$ cat src/rtl/toeplitz_gen.sv
// rtl/toeplitz_gen.sv - Toeplitz/Hankel matrix streamer fed from a single vector fetch
//
// Fetches the generating vector v[0..N-1] (N = ROW+COL-1) once from a
// synchronous-read memory into a local buffer. It then streams the ROW x COL
// matrix over a valid/ready handshake.
//   Toeplitz (mode=0): M[r][c] = v[c-r+ROW-1]
//   Hankel   (mode=1): M[r][c] = v[r+c]
//
// Optional feature macro: TOEPLITZ_COLMAJOR_EN adds input col_major, which
// selects column-major streaming order.
//
// Ports:
//   clk, rst_n            clock (rising edge), asynchronous active-low reset
//   start, mode           job request (sampled in IDLE), Toeplitz/Hankel select
//   base_addr             address of v[0], latched with start
//   col_major             (TOEPLITZ_COLMAJOR_EN only) column-major order, latched with start
//   rd, addr, data        memory read strobe/address; data is valid one cycle after rd
//   busy, done            job in flight; one-cycle completion pulse
//   out_valid/out_ready   element handshake
//   out_data/out_row/out_col/out_last  element value, indices, final-element flag
module toeplitz_gen #(
    parameter int ROW   = 4,
    parameter int COL   = 4,
    parameter int WIDTH = 16,
    parameter int ADDR  = 8
) (
    input  logic                     clk,
    input  logic                     rst_n,
    input  logic                     start,
    input  logic                     mode,
    input  logic [ADDR-1:0]          base_addr,
`ifdef TOEPLITZ_COLMAJOR_EN
    input  logic                     col_major,
`endif
    output logic                     rd,
    output logic [ADDR-1:0]          addr,
    input  logic [WIDTH-1:0]         data,
    output logic                     busy,
    output logic                     out_valid,
    input  logic                     out_ready,
    output logic [WIDTH-1:0]         out_data,
    output logic [$clog2(ROW):0]     out_row,
    output logic [$clog2(COL):0]     out_col,
    output logic                     out_last,
    output logic                     done
);
    localparam int N   = ROW + COL - 1;
    localparam int CW  = $clog2(N) + 1;
    localparam int RW  = $clog2(ROW) + 1;
    localparam int CLW = $clog2(COL) + 1;

    typedef enum logic [1:0] {S_IDLE, S_FETCH, S_STREAM, S_DONE} state_t;

    state_t             r_state;
    state_t             w_state_nxt;
    logic               r_mode;
    logic [ADDR-1:0]    r_base;
    logic [CW-1:0]      r_cnt;
    logic               r_wr_en;
    logic [CW-1:0]      r_wr_idx;
    logic [WIDTH-1:0]   r_vbuf [N];
    logic [RW-1:0]      r_row;
    logic [CLW-1:0]     r_col;
    logic [WIDTH-1:0]   r_data;
    logic               r_valid;
    logic               r_last;
    logic               r_colmaj;

    logic               w_colmaj;
    logic               w_fire;
    logic [RW-1:0]      w_nrow;
    logic [CLW-1:0]     w_ncol;
    logic [RW-1:0]      w_ld_row;
    logic [CLW-1:0]     w_ld_col;
    logic [CW-1:0]      w_idx;
    logic [WIDTH-1:0]   w_elem;

`ifdef TOEPLITZ_COLMAJOR_EN
    assign w_colmaj = r_colmaj;
`else
    assign w_colmaj = 1'b0;
`endif

    assign w_fire    = r_valid && out_ready;
    assign rd        = (r_state == S_FETCH) && (r_cnt < CW'(N));
    assign addr      = rd ? (r_base + ADDR'(r_cnt)) : '0;
    assign busy      = (r_state == S_FETCH) || (r_state == S_STREAM);
    assign done      = (r_state == S_DONE);
    assign out_valid = r_valid;
    assign out_data  = r_data;
    assign out_row   = r_row;
    assign out_col   = r_col;
    assign out_last  = r_last;

    // Successor of the current element in the selected scan order.
    always_comb begin
        w_nrow = r_row;
        w_ncol = r_col;
        if (w_colmaj) begin
            if (r_row == RW'(ROW - 1)) begin
                w_nrow = '0;
                w_ncol = r_col + 1'b1;
            end else begin
                w_nrow = r_row + 1'b1;
            end
        end else begin
            if (r_col == CLW'(COL - 1)) begin
                w_ncol = '0;
                w_nrow = r_row + 1'b1;
            end else begin
                w_ncol = r_col + 1'b1;
            end
        end
    end

    // The element being loaded is (0,0) on FETCH exit, otherwise the successor.
    // Toeplitz index is formed as c+(ROW-1)-r so it never goes negative.
    always_comb begin
        w_ld_row = (r_state == S_FETCH) ? '0 : w_nrow;
        w_ld_col = (r_state == S_FETCH) ? '0 : w_ncol;
        if (r_mode)
            w_idx = CW'(w_ld_row) + CW'(w_ld_col);
        else
            w_idx = CW'(w_ld_col) + CW'(ROW - 1) - CW'(w_ld_row);
        w_elem = '0;
        for (int i = 0; i < N; i++) begin
            if (w_idx == CW'(i))
                w_elem = r_vbuf[i];
        end
        // v[N-1] is still on the memory data bus when FETCH exits (COL=1 case).
        if (r_wr_en && (r_wr_idx == w_idx))
            w_elem = data;
    end

    always_comb begin
        w_state_nxt = r_state;
        case (r_state)
            S_IDLE:   if (start) w_state_nxt = S_FETCH;
            S_FETCH:  if (r_cnt == CW'(N)) w_state_nxt = S_STREAM;
            S_STREAM: if (w_fire && r_last) w_state_nxt = S_DONE;
            S_DONE:   w_state_nxt = S_IDLE;
            default:  w_state_nxt = S_IDLE;
        endcase
    end

    always_ff @(posedge clk or negedge rst_n) begin
        if (!rst_n) begin
            r_state  <= S_IDLE;
            r_mode   <= 1'b0;
            r_base   <= '0;
            r_cnt    <= '0;
            r_wr_en  <= 1'b0;
            r_wr_idx <= '0;
            r_row    <= '0;
            r_col    <= '0;
            r_data   <= '0;
            r_valid  <= 1'b0;
            r_last   <= 1'b0;
            r_colmaj <= 1'b0;
        end else begin
            r_state  <= w_state_nxt;
            // Read data returns one cycle after rd, so the write index trails the read index.
            r_wr_en  <= rd;
            r_wr_idx <= r_cnt;
            case (r_state)
                S_IDLE: begin
                    if (start) begin
                        r_mode <= mode;
                        r_base <= base_addr;
                        r_cnt  <= '0;
`ifdef TOEPLITZ_COLMAJOR_EN
                        r_colmaj <= col_major;
`endif
                    end
                end
                S_FETCH: begin
                    if (r_cnt == CW'(N)) begin
                        r_row   <= '0;
                        r_col   <= '0;
                        r_data  <= w_elem;
                        r_valid <= 1'b1;
                        r_last  <= (ROW == 1) && (COL == 1);
                    end else begin
                        r_cnt <= r_cnt + 1'b1;
                    end
                end
                S_STREAM: begin
                    if (w_fire) begin
                        if (r_last) begin
                            r_valid <= 1'b0;
                            r_last  <= 1'b0;
                        end else begin
                            r_row  <= w_nrow;
                            r_col  <= w_ncol;
                            r_data <= w_elem;
                            r_last <= (w_nrow == RW'(ROW - 1)) && (w_ncol == CLW'(COL - 1));
                        end
                    end
                end
                default: ;
            endcase
        end
    end

    always_ff @(posedge clk) begin
        for (int i = 0; i < N; i++) begin
            if (r_wr_en && (r_wr_idx == CW'(i)))
                r_vbuf[i] <= data;
        end
    end
endmodule

$ cat config.mk
export PLATFORM = asap7
export DESIGN_NAME = toeplitz_gen
export DESIGN_NICKNAME = d
export VERILOG_FILES = /design/src/rtl/toeplitz_gen.sv
export SDC_FILE = /design/constraint.sdc
export NUM_CORES = 1
export LEC_CHECK = 0
export ABC_AREA = 1
export BUFFER_PORTS_ARGS = -buffer_cell BUFx2_ASAP7_75t_R
export CAP_MARGIN = 10
export CORE_UTILIZATION = 40
export CORNER = BC
export DETAILED_ROUTE_END_ITERATION = 10
export PLACE_DENSITY = 0.59
export SLEW_MARGIN = 20
export SYNTH_ARGS = -nofsm -noshare
export SYNTH_HDL_FRONTEND = slang
export SYNTH_SLANG_ARGS = --single-unit
$ cat constraint.sdc
# times in ps, capacitances in fF
create_clock -name clk -period 930 [get_ports clk]
set_input_delay 46.5 -clock clk [delete_from_list [all_inputs] [get_ports clk]]
set_output_delay 46.5 -clock clk [all_outputs]
set_load 3 [all_outputs]
==> results of run 1 <==
## worst paths after layout
path | cells after the start | endpoint | start | slack, ps
max | 18 | out_data[3]$_DFFE_PN0P_ | r_state[0]$_DFFE_PN0P_ | 352
min | 3 | r_base[6]$_DFFE_PN0P_ | base_addr[6] | 7
max reg2reg | 18 | out_data[3]$_DFFE_PN0P_ | r_state[0]$_DFFE_PN0P_ | 352
min reg2reg | 1 | r_cnt[3]$_DFFE_PN0P_ | r_cnt[3]$_DFFE_PN0P_ | 40
max in group asynchronous | 1 | out_data[2]$_DFFE_PN0P_ | rst_n | 879
min in group asynchronous | 1 | out_data[9]$_DFFE_PN0P_ | rst_n | 13
## Yosys cell counts
| cell type | instances | area share |
|---|---|---|
| AND3x1 | 11 | 0.0073 |
| AO32x1 | 4 | 0.0036 |
| OR2x2 | 2 | 0.0013 |
| BUFx4f | 2 | 0.0018 |
| FAx1 | 4 | 0.0062 |
| XOR2x2 | 2 | 0.0024 |
| BUFx2 | 27 | 0.015 |
| INVx8 | 1 | 0.0011 |
| DFFASRHQNx1 | 44 | 0.13 |
| DFFHQNx1 | 112 | 0.25 |
| NOR2x1 | 134 | 0.089 |
| OA21x2 | 53 | 0.041 |
| NAND2x1 | 133 | 0.089 |
| NOR3x1 | 40 | 0.049 |
| AOI22x1 | 32 | 0.036 |
| NAND3x1 | 6 | 0.0073 |
| AOI21x1 | 36 | 0.032 |
| NAND2x2 | 20 | 0.022 |
| NOR3x2 | 14 | 0.031 |
| BUFx3 | 7 | 0.0047 |
| AO21x1 | 87 | 0.058 |
| OAI21x1 | 36 | 0.032 |
| AND4x2 | 1 | 0.00089 |
| OA211x2 | 1 | 0.00089 |
| NOR2x2 | 10 | 0.011 |
| BUFx6f | 12 | 0.013 |
| TIEHIx1 | 1 | 0.00033 |
| OR5x1 | 1 | 0.00089 |
| INVx3 | 1 | 0.00056 |
| AND4x1 | 2 | 0.0016 |
| INVx1 | 133 | 0.044 |
| XNOR2x2 | 2 | 0.0024 |
| AND2x2 | 8 | 0.0053 |
| INVx2 | 9 | 0.0040 |
| BUFx12f | 4 | 0.0080 |
## cells by family (layout without fill, tap and decap cells)
group | count (synthesis) | after routing | synth area share
xor gates and xnor gates | 4 | 4 | 0.00489
DFF | 156 | 156 | 0.376
and+or+nand+nor | 382 | 382 | 0.316
AOI/OAI and AO/OA | 249 | 249 | 0.203
adders and majority gates | 4 | 4 | 0.00623
buffers and inverters | 196 | 270 | 0.0928
other | 1 | 44 | 0.000334
## state kept, by name, summed over array words and instances (netlist names)
signal	flops
out_data	16
r_vbuf	112
out_last	1
r_state	2
out_col	3
r_mode	1
r_wr_idx	4
r_base	8
r_wr_en	1
r_cnt	4
out_valid	1
out_row	3
## routing by layer
layer,track usage,share of wire,up-vias
M7,0,0,-
M6,0,0,0
M5,0.0167,0.015,0
M4,0.0216,0.064,39
M3,0.147,0.47,300
M2,0.195,0.45,4644
M1,-,-,3302
## area by class of cell
cell class                      count  area share
Tap cell                          132      0.0267
Clock buffer                       20      0.0288
Tie cell                           44      0.0133
Clock inverter                     12      0.0139
Sequential cell                   156       0.342
Multi-Input combinational cell    639       0.482
Timing Repair Buffer               94      0.0480
Inverter                          144      0.0454
## worst max-delay path, cell delays in order (launching register included)
cell         delay (ps)
DFFASRHQNx1          55
INVx2                11
NAND2x1              45
INVx1                27
NOR2x1               19
OAI21x1              22
AO21x1               23
FAx1                 31
INVx1                21
NOR3x1               14
OAI21x1              15
NAND2x2              17
OAI21x1              74
BUFx3                63
NOR2x1               57
AOI22x1              14
NAND2x1              15
OAI21x1              11
NAND2x2               9
## what timing repair did
item	4_1_cts	5_1_grt
hold buffers	17	9
resized for setup	0	0
endpoints found under the hold margin	29	23
## where the power goes
| group | switching [mW] | internal [mW] | total (mW) |
|---|---|---|---|
| combinational | 0.0155 | 0.00899 | 0.0245 |
| sequential | 0.00152 | 0.228 | 0.229 |
| clock | 0.113 | 0.135 | 0.248 |
## metrics by stage
stage / area (µm²) / std cells / power [mW] / util / hold WS [ps]
floorplan: 133 / 1035 / 0.251 / - / 29.6
global placement: 136 / 1183 / 0.258 / 0.424 / 40.4
detailed placement: 136 / 1183 / 0.258 / 0.424 / 39.9
CTS: 144 / 1232 / 0.505 / 0.447 / 0.237
global route: 144 / 1241 / 0.515 / 0.449 / 2.28
finish: 144 / 1241 / 0.502 / 0.449 / 6.65
==> flow_metrics.tcl, run 1 <==
set metrics [dict create \
    routed_wl_mm 2.52 \
    vias_per_cell 6.68 \
    grt_pass1_vias 7484 \
    cp.required_ps 979 \
    ant_nets 0 \
    start_kind "register" \
    dr.first_iter.drc_count 118 \
    fmax_ghz 1.73 \
    globalplace.congestion 0.544 \
    start_util 0.408 \
    final_layout_size_suffix_gt1_frac 0.225 \
    hpwlAfterDp_mm 1.66 \
    final_cell_mix "134 x NOR2x1, 133 x INVx1, 133 x NAND2x1, 112 x DFFHQNx1, 89 x BUFx2" \
    dieArea_um2 404 \
    path_clk_slew_ps 13 \
    syn_area_um2 131 \
    setup_viol 0 \
    netlist_instances 992 \
    antennaDiodeCount 0 \
    layout_setup_ws_ps 352 \
    power_density_mw_per_mm2 3480 \
    finalMaxSlewViolations 0 \
    vias 8285 \
    ir_drop_v 0.00184 \
    cts_tree "built" \
    port_buffers 63 \
    cp_max_fo 16 \
    worst_pin_slew_ps 239 \
    fillers 1650 \
    clk_latency_ps 66 \
    h-tree-depth 4 \
    end_kind "register" \
    finalCriticalPeriod_ps 578 \
    dieWidth_um 20.1 \
    leakagePower_nw 79.6 \
    drt-wirelength-per-cell_um 2.03 \
    die_h_um 20.1 \
    post-cts-setup-buffers 0 \
    clk_path_buf_depth 2 \
    rsz0062_at_grt "false" \
    path_class "reg2reg" \
    dr_wl_m3_mm 1.18 \
    routed-wl-m4_um 162 \
    hold_viol 0 \
    numCtsBuffers 17 \
    drt_pass1_iterations 2 \
    grt_first_pass_wirelength_mm 3.97 \
    global_route.overflow_total 0 \
    drv_cap 0 \
    relSlewSlack 0.253 \
    root_buffer "BUFx4" \
    final_common_cell "NOR2x1" \
    hp-class "in2reg" \
    grt.total_usage 0.0778 \
    core_area_um2 321 \
    post-place-ws_ps 356 \
    fin_tns_setup_ps 0 \
    skew_ps 5.66 \
    ys_seq_elements 156 \
    synth.avg_cell_area_um2 0.132 \
    syn_to_final_growth_pct 10.1 \
    grt_max_degree 45 \
    cp_data_arrival_time_ps 626 \
    status "complete, no violations" \
    ys_seq_area_frac 0.376 \
    io_pins 64 \
    wl_m2_mm 1.13 \
    drc 0 \
    yosys_warnings 1 \
    num_rows 66 \
    area.sequential_um2 49.3 \
    fin_crit_sh 0.621 \
    fin_nets 1129 \
    synth_cell_type_count 35 \
    multi_input_area_um2 69.6 \
    cts_sinks 156 \
]
No activity file was read; power rests on OpenSTA's default activity.
==> inputs of run 2 (changes only) <==
- clock period: 930 -> 602 ps (I/O delays scaled with it)
==> run 2 against run 1 <==
  * The flow now finishes with violations (negative hold slack)
  * Sequential share of layout area decreased by 0.78 points
  * Final cell count increased by 3.1%
  * Core utilization increased by 1.1 points
  * Critical path type unchanged
  * Worst setup slack got worse by 230 ps
  * Cell area increased by 2.3%
  * Count of clock-buffer cells in the layout increased by 3
  * Routed wire length increased by 3.4%
  * Power increased by 65%
==> flow_metrics.tcl, run 2 (synthesis results as in run 1) <==
set metrics [dict create \
    status "finished with violations" \
    violations "negative hold slack" \
    layout_setup_ws_ps 127 \
    end_kind "register" \
    cts_sinks 156 \
    vias 8560 \
    largest-register "r_vbuf" \
    skew_ps 4.44 \
    slowest_delay_ps 56 \
    syn_to_final_growth_pct 12.7 \
    fin_tns_setup_ps 0 \
    globalplace.congestion 0.556 \
    ctsResizeCount 0 \
    clk_latency_ps 64 \
    dp_cells 1186 \
    ir_drop_v 0.00233 \
    start_util 0.408 \
    path_cells "INVx2, NAND2x1, INVx1, NOR2x1, OAI21x1, AO21x1, FAx1, INVx1, NOR3x1, OAI21x1, NAND2x2, OAI21x1, BUFx3, NOR2x2, AOI22x1, NAND2x1, OAI21x1, NAND2x2" \
    final_layout_size_suffix_gt1_frac 0.252 \
    antennaDiodeCount 0 \
    fin_crit_sh 0.790 \
    cp_data_arrival_time_ps 523 \
    drc 0 \
    hold_viol 2 \
    worst_hold_slack_ps -2.16 \
    hp-class "in2async" \
    cpMostUsedCell "OAI21x1" \
    routed_wl_mm 2.60 \
    post-cts-setup-buffers 0 \
    cp_max_fo 16 \
    crit_family "simple AND/OR/NAND/NOR gates" \
    drt-wirelength-per-cell_um 2.03 \
    drv_cap 0 \
    grt_pass1_vias 7713 \
    dieWidth_um 20.1 \
    layout.cells.non_filler 1280 \
    grt_first_pass_wirelength_mm 4.08 \
    setup_viol 0 \
    num_rows 66 \
    fmax_ghz 2.10 \
    critPathSlowestCell "DFFASRHQNx1" \
    dr.first_iter.drc_count 152 \
    die_h_um 20.1 \
    finalMaxSlewViolations 0 \
    ant_nets 0 \
    fillers 1642 \
    dieArea_um2 404 \
    path_class "reg2reg" \
    finalCriticalPeriod_ps 475 \
    leakagePower_nw 83.1 \
    rsz0062_at_grt "false" \
    path_clk_slew_ps 14 \
    worst-path-buf-inv 4 \
    root_buffer "BUFx4" \
    relSlewSlack 0.228 \
    drt_pass1_iterations 3 \
    h-tree-depth 4 \
    post-place-ws_ps 131 \
    utilization 0.460 \
    clk_path_buf_depth 2 \
    largest_reg_flops 112 \
    cp.required_ps 650 \
    final_cell_mix "134 x NOR2x1, 133 x INVx1, 133 x NAND2x1, 125 x BUFx2, 112 x DFFHQNx1" \
    cts_tree "built" \
    worst_pin_slew_ps 247 \
    power_density_mw_per_mm2 5620 \
    core_area_um2 321 \
    vias_per_cell 6.69 \
    grt.total_usage 0.0806 \
    start_kind "register" \
    grt_max_degree 45 \
    fin_nets 1168 \
    hpwlAfterDp_mm 1.73 \
    port_buffers 63 \
    global_route.overflow_total 0 \
    io_pins 64 \
    numCtsBuffers 17 \
    final_common_cell "NOR2x1" \
]
## run 2: changes by cell type in the layout (fill, tap and decap cells not counted)
cell and change:
BUFx6f +1, BUFx12 +3, CKINVDCx5p33 -3, INVx3 -4, BUFx24 +1, BUFx3 +2, BUFx4f -1, BUFx2 +36
CKINVDCx6p67 +1, INVx5 +2, INVx6 +1
## run 2: repair_timing
item,in CTS,in global routing
endpoints found under the hold margin,59,0
setup endpoints to repair,0,0
hold buffers,62,0
## run 2: per-stage QoR
| step | total power [mW] | cell area [µm²] |
|---|---|---|
| final | 0.831 | 148 |
| after global placement | 0.399 | 137 |
| after CTS | 0.837 | 148 |
| after detailed placement | 0.399 | 137 |
| after global routing | 0.852 | 148 |
| after floorplan | 0.388 | 133 |
## run 2: worst register-to-register path: stages (launching register included)
cell	delay [ps]
DFFASRHQNx1	56
INVx2	12
NAND2x1	44
INVx1	28
NOR2x1	19
OAI21x1	22
AO21x1	23
FAx1	30
INVx1	21
NOR3x1	13
OAI21x1	15
NAND2x2	17
OAI21x1	19
BUFx3	43
NOR2x2	49
AOI22x1	15
NAND2x1	14
OAI21x1	11
NAND2x2	8
## run 2: final cells by class
type / count / area [µm²] / share of cell area
multi-input combinational: 639 / 69.6 / 0.471
sequential: 156 / 49.3 / 0.334
timing repair buffer: 133 / 9.87 / 0.0668
inverter: 144 / 6.56 / 0.0444
clock buffer: 23 / 5.18 / 0.0350
tap: 132 / 3.85 / 0.0261
tie: 44 / 1.92 / 0.0130
clock inverter: 9 / 1.43 / 0.00967
## run 2: final timing paths
check                                      endpoint              startpoint  slack, ps  depth (start not counted)
setup / recovery            out_data[7]$_DFFE_PN0P_  r_state[0]$_DFFE_PN0P_        127                         18
hold / removal              out_data[9]$_DFFE_PN0P_                   rst_n         -2                          1
setup reg to reg            out_data[7]$_DFFE_PN0P_  r_state[0]$_DFFE_PN0P_        127                         18
hold reg to reg                r_cnt[3]$_DFFE_PN0P_    r_cnt[3]$_DFFE_PN0P_         40                          1
max in group asynchronous  out_data[10]$_DFFE_PN0P_                   rst_n        567                          1
min in group clk             r_vbuf[0][4]$_DFFE_PP_                 data[4]          7                          4
## run 2: power by group
group	internal [mW]	switching (mW)
Clock	0.258	0.176
Combinational	0.0168	0.0253
Sequential	0.352	0.00238
## run 2: routing by layer
layer	track usage	wire length [µm]	up-vias
M3	0.156	1240	334
M1	-	-	3383
M4	0.0235	172	57
M5	0.0174	45	0
M6	0	0	0
M2	0.196	1150	4786
M7	0	0	-
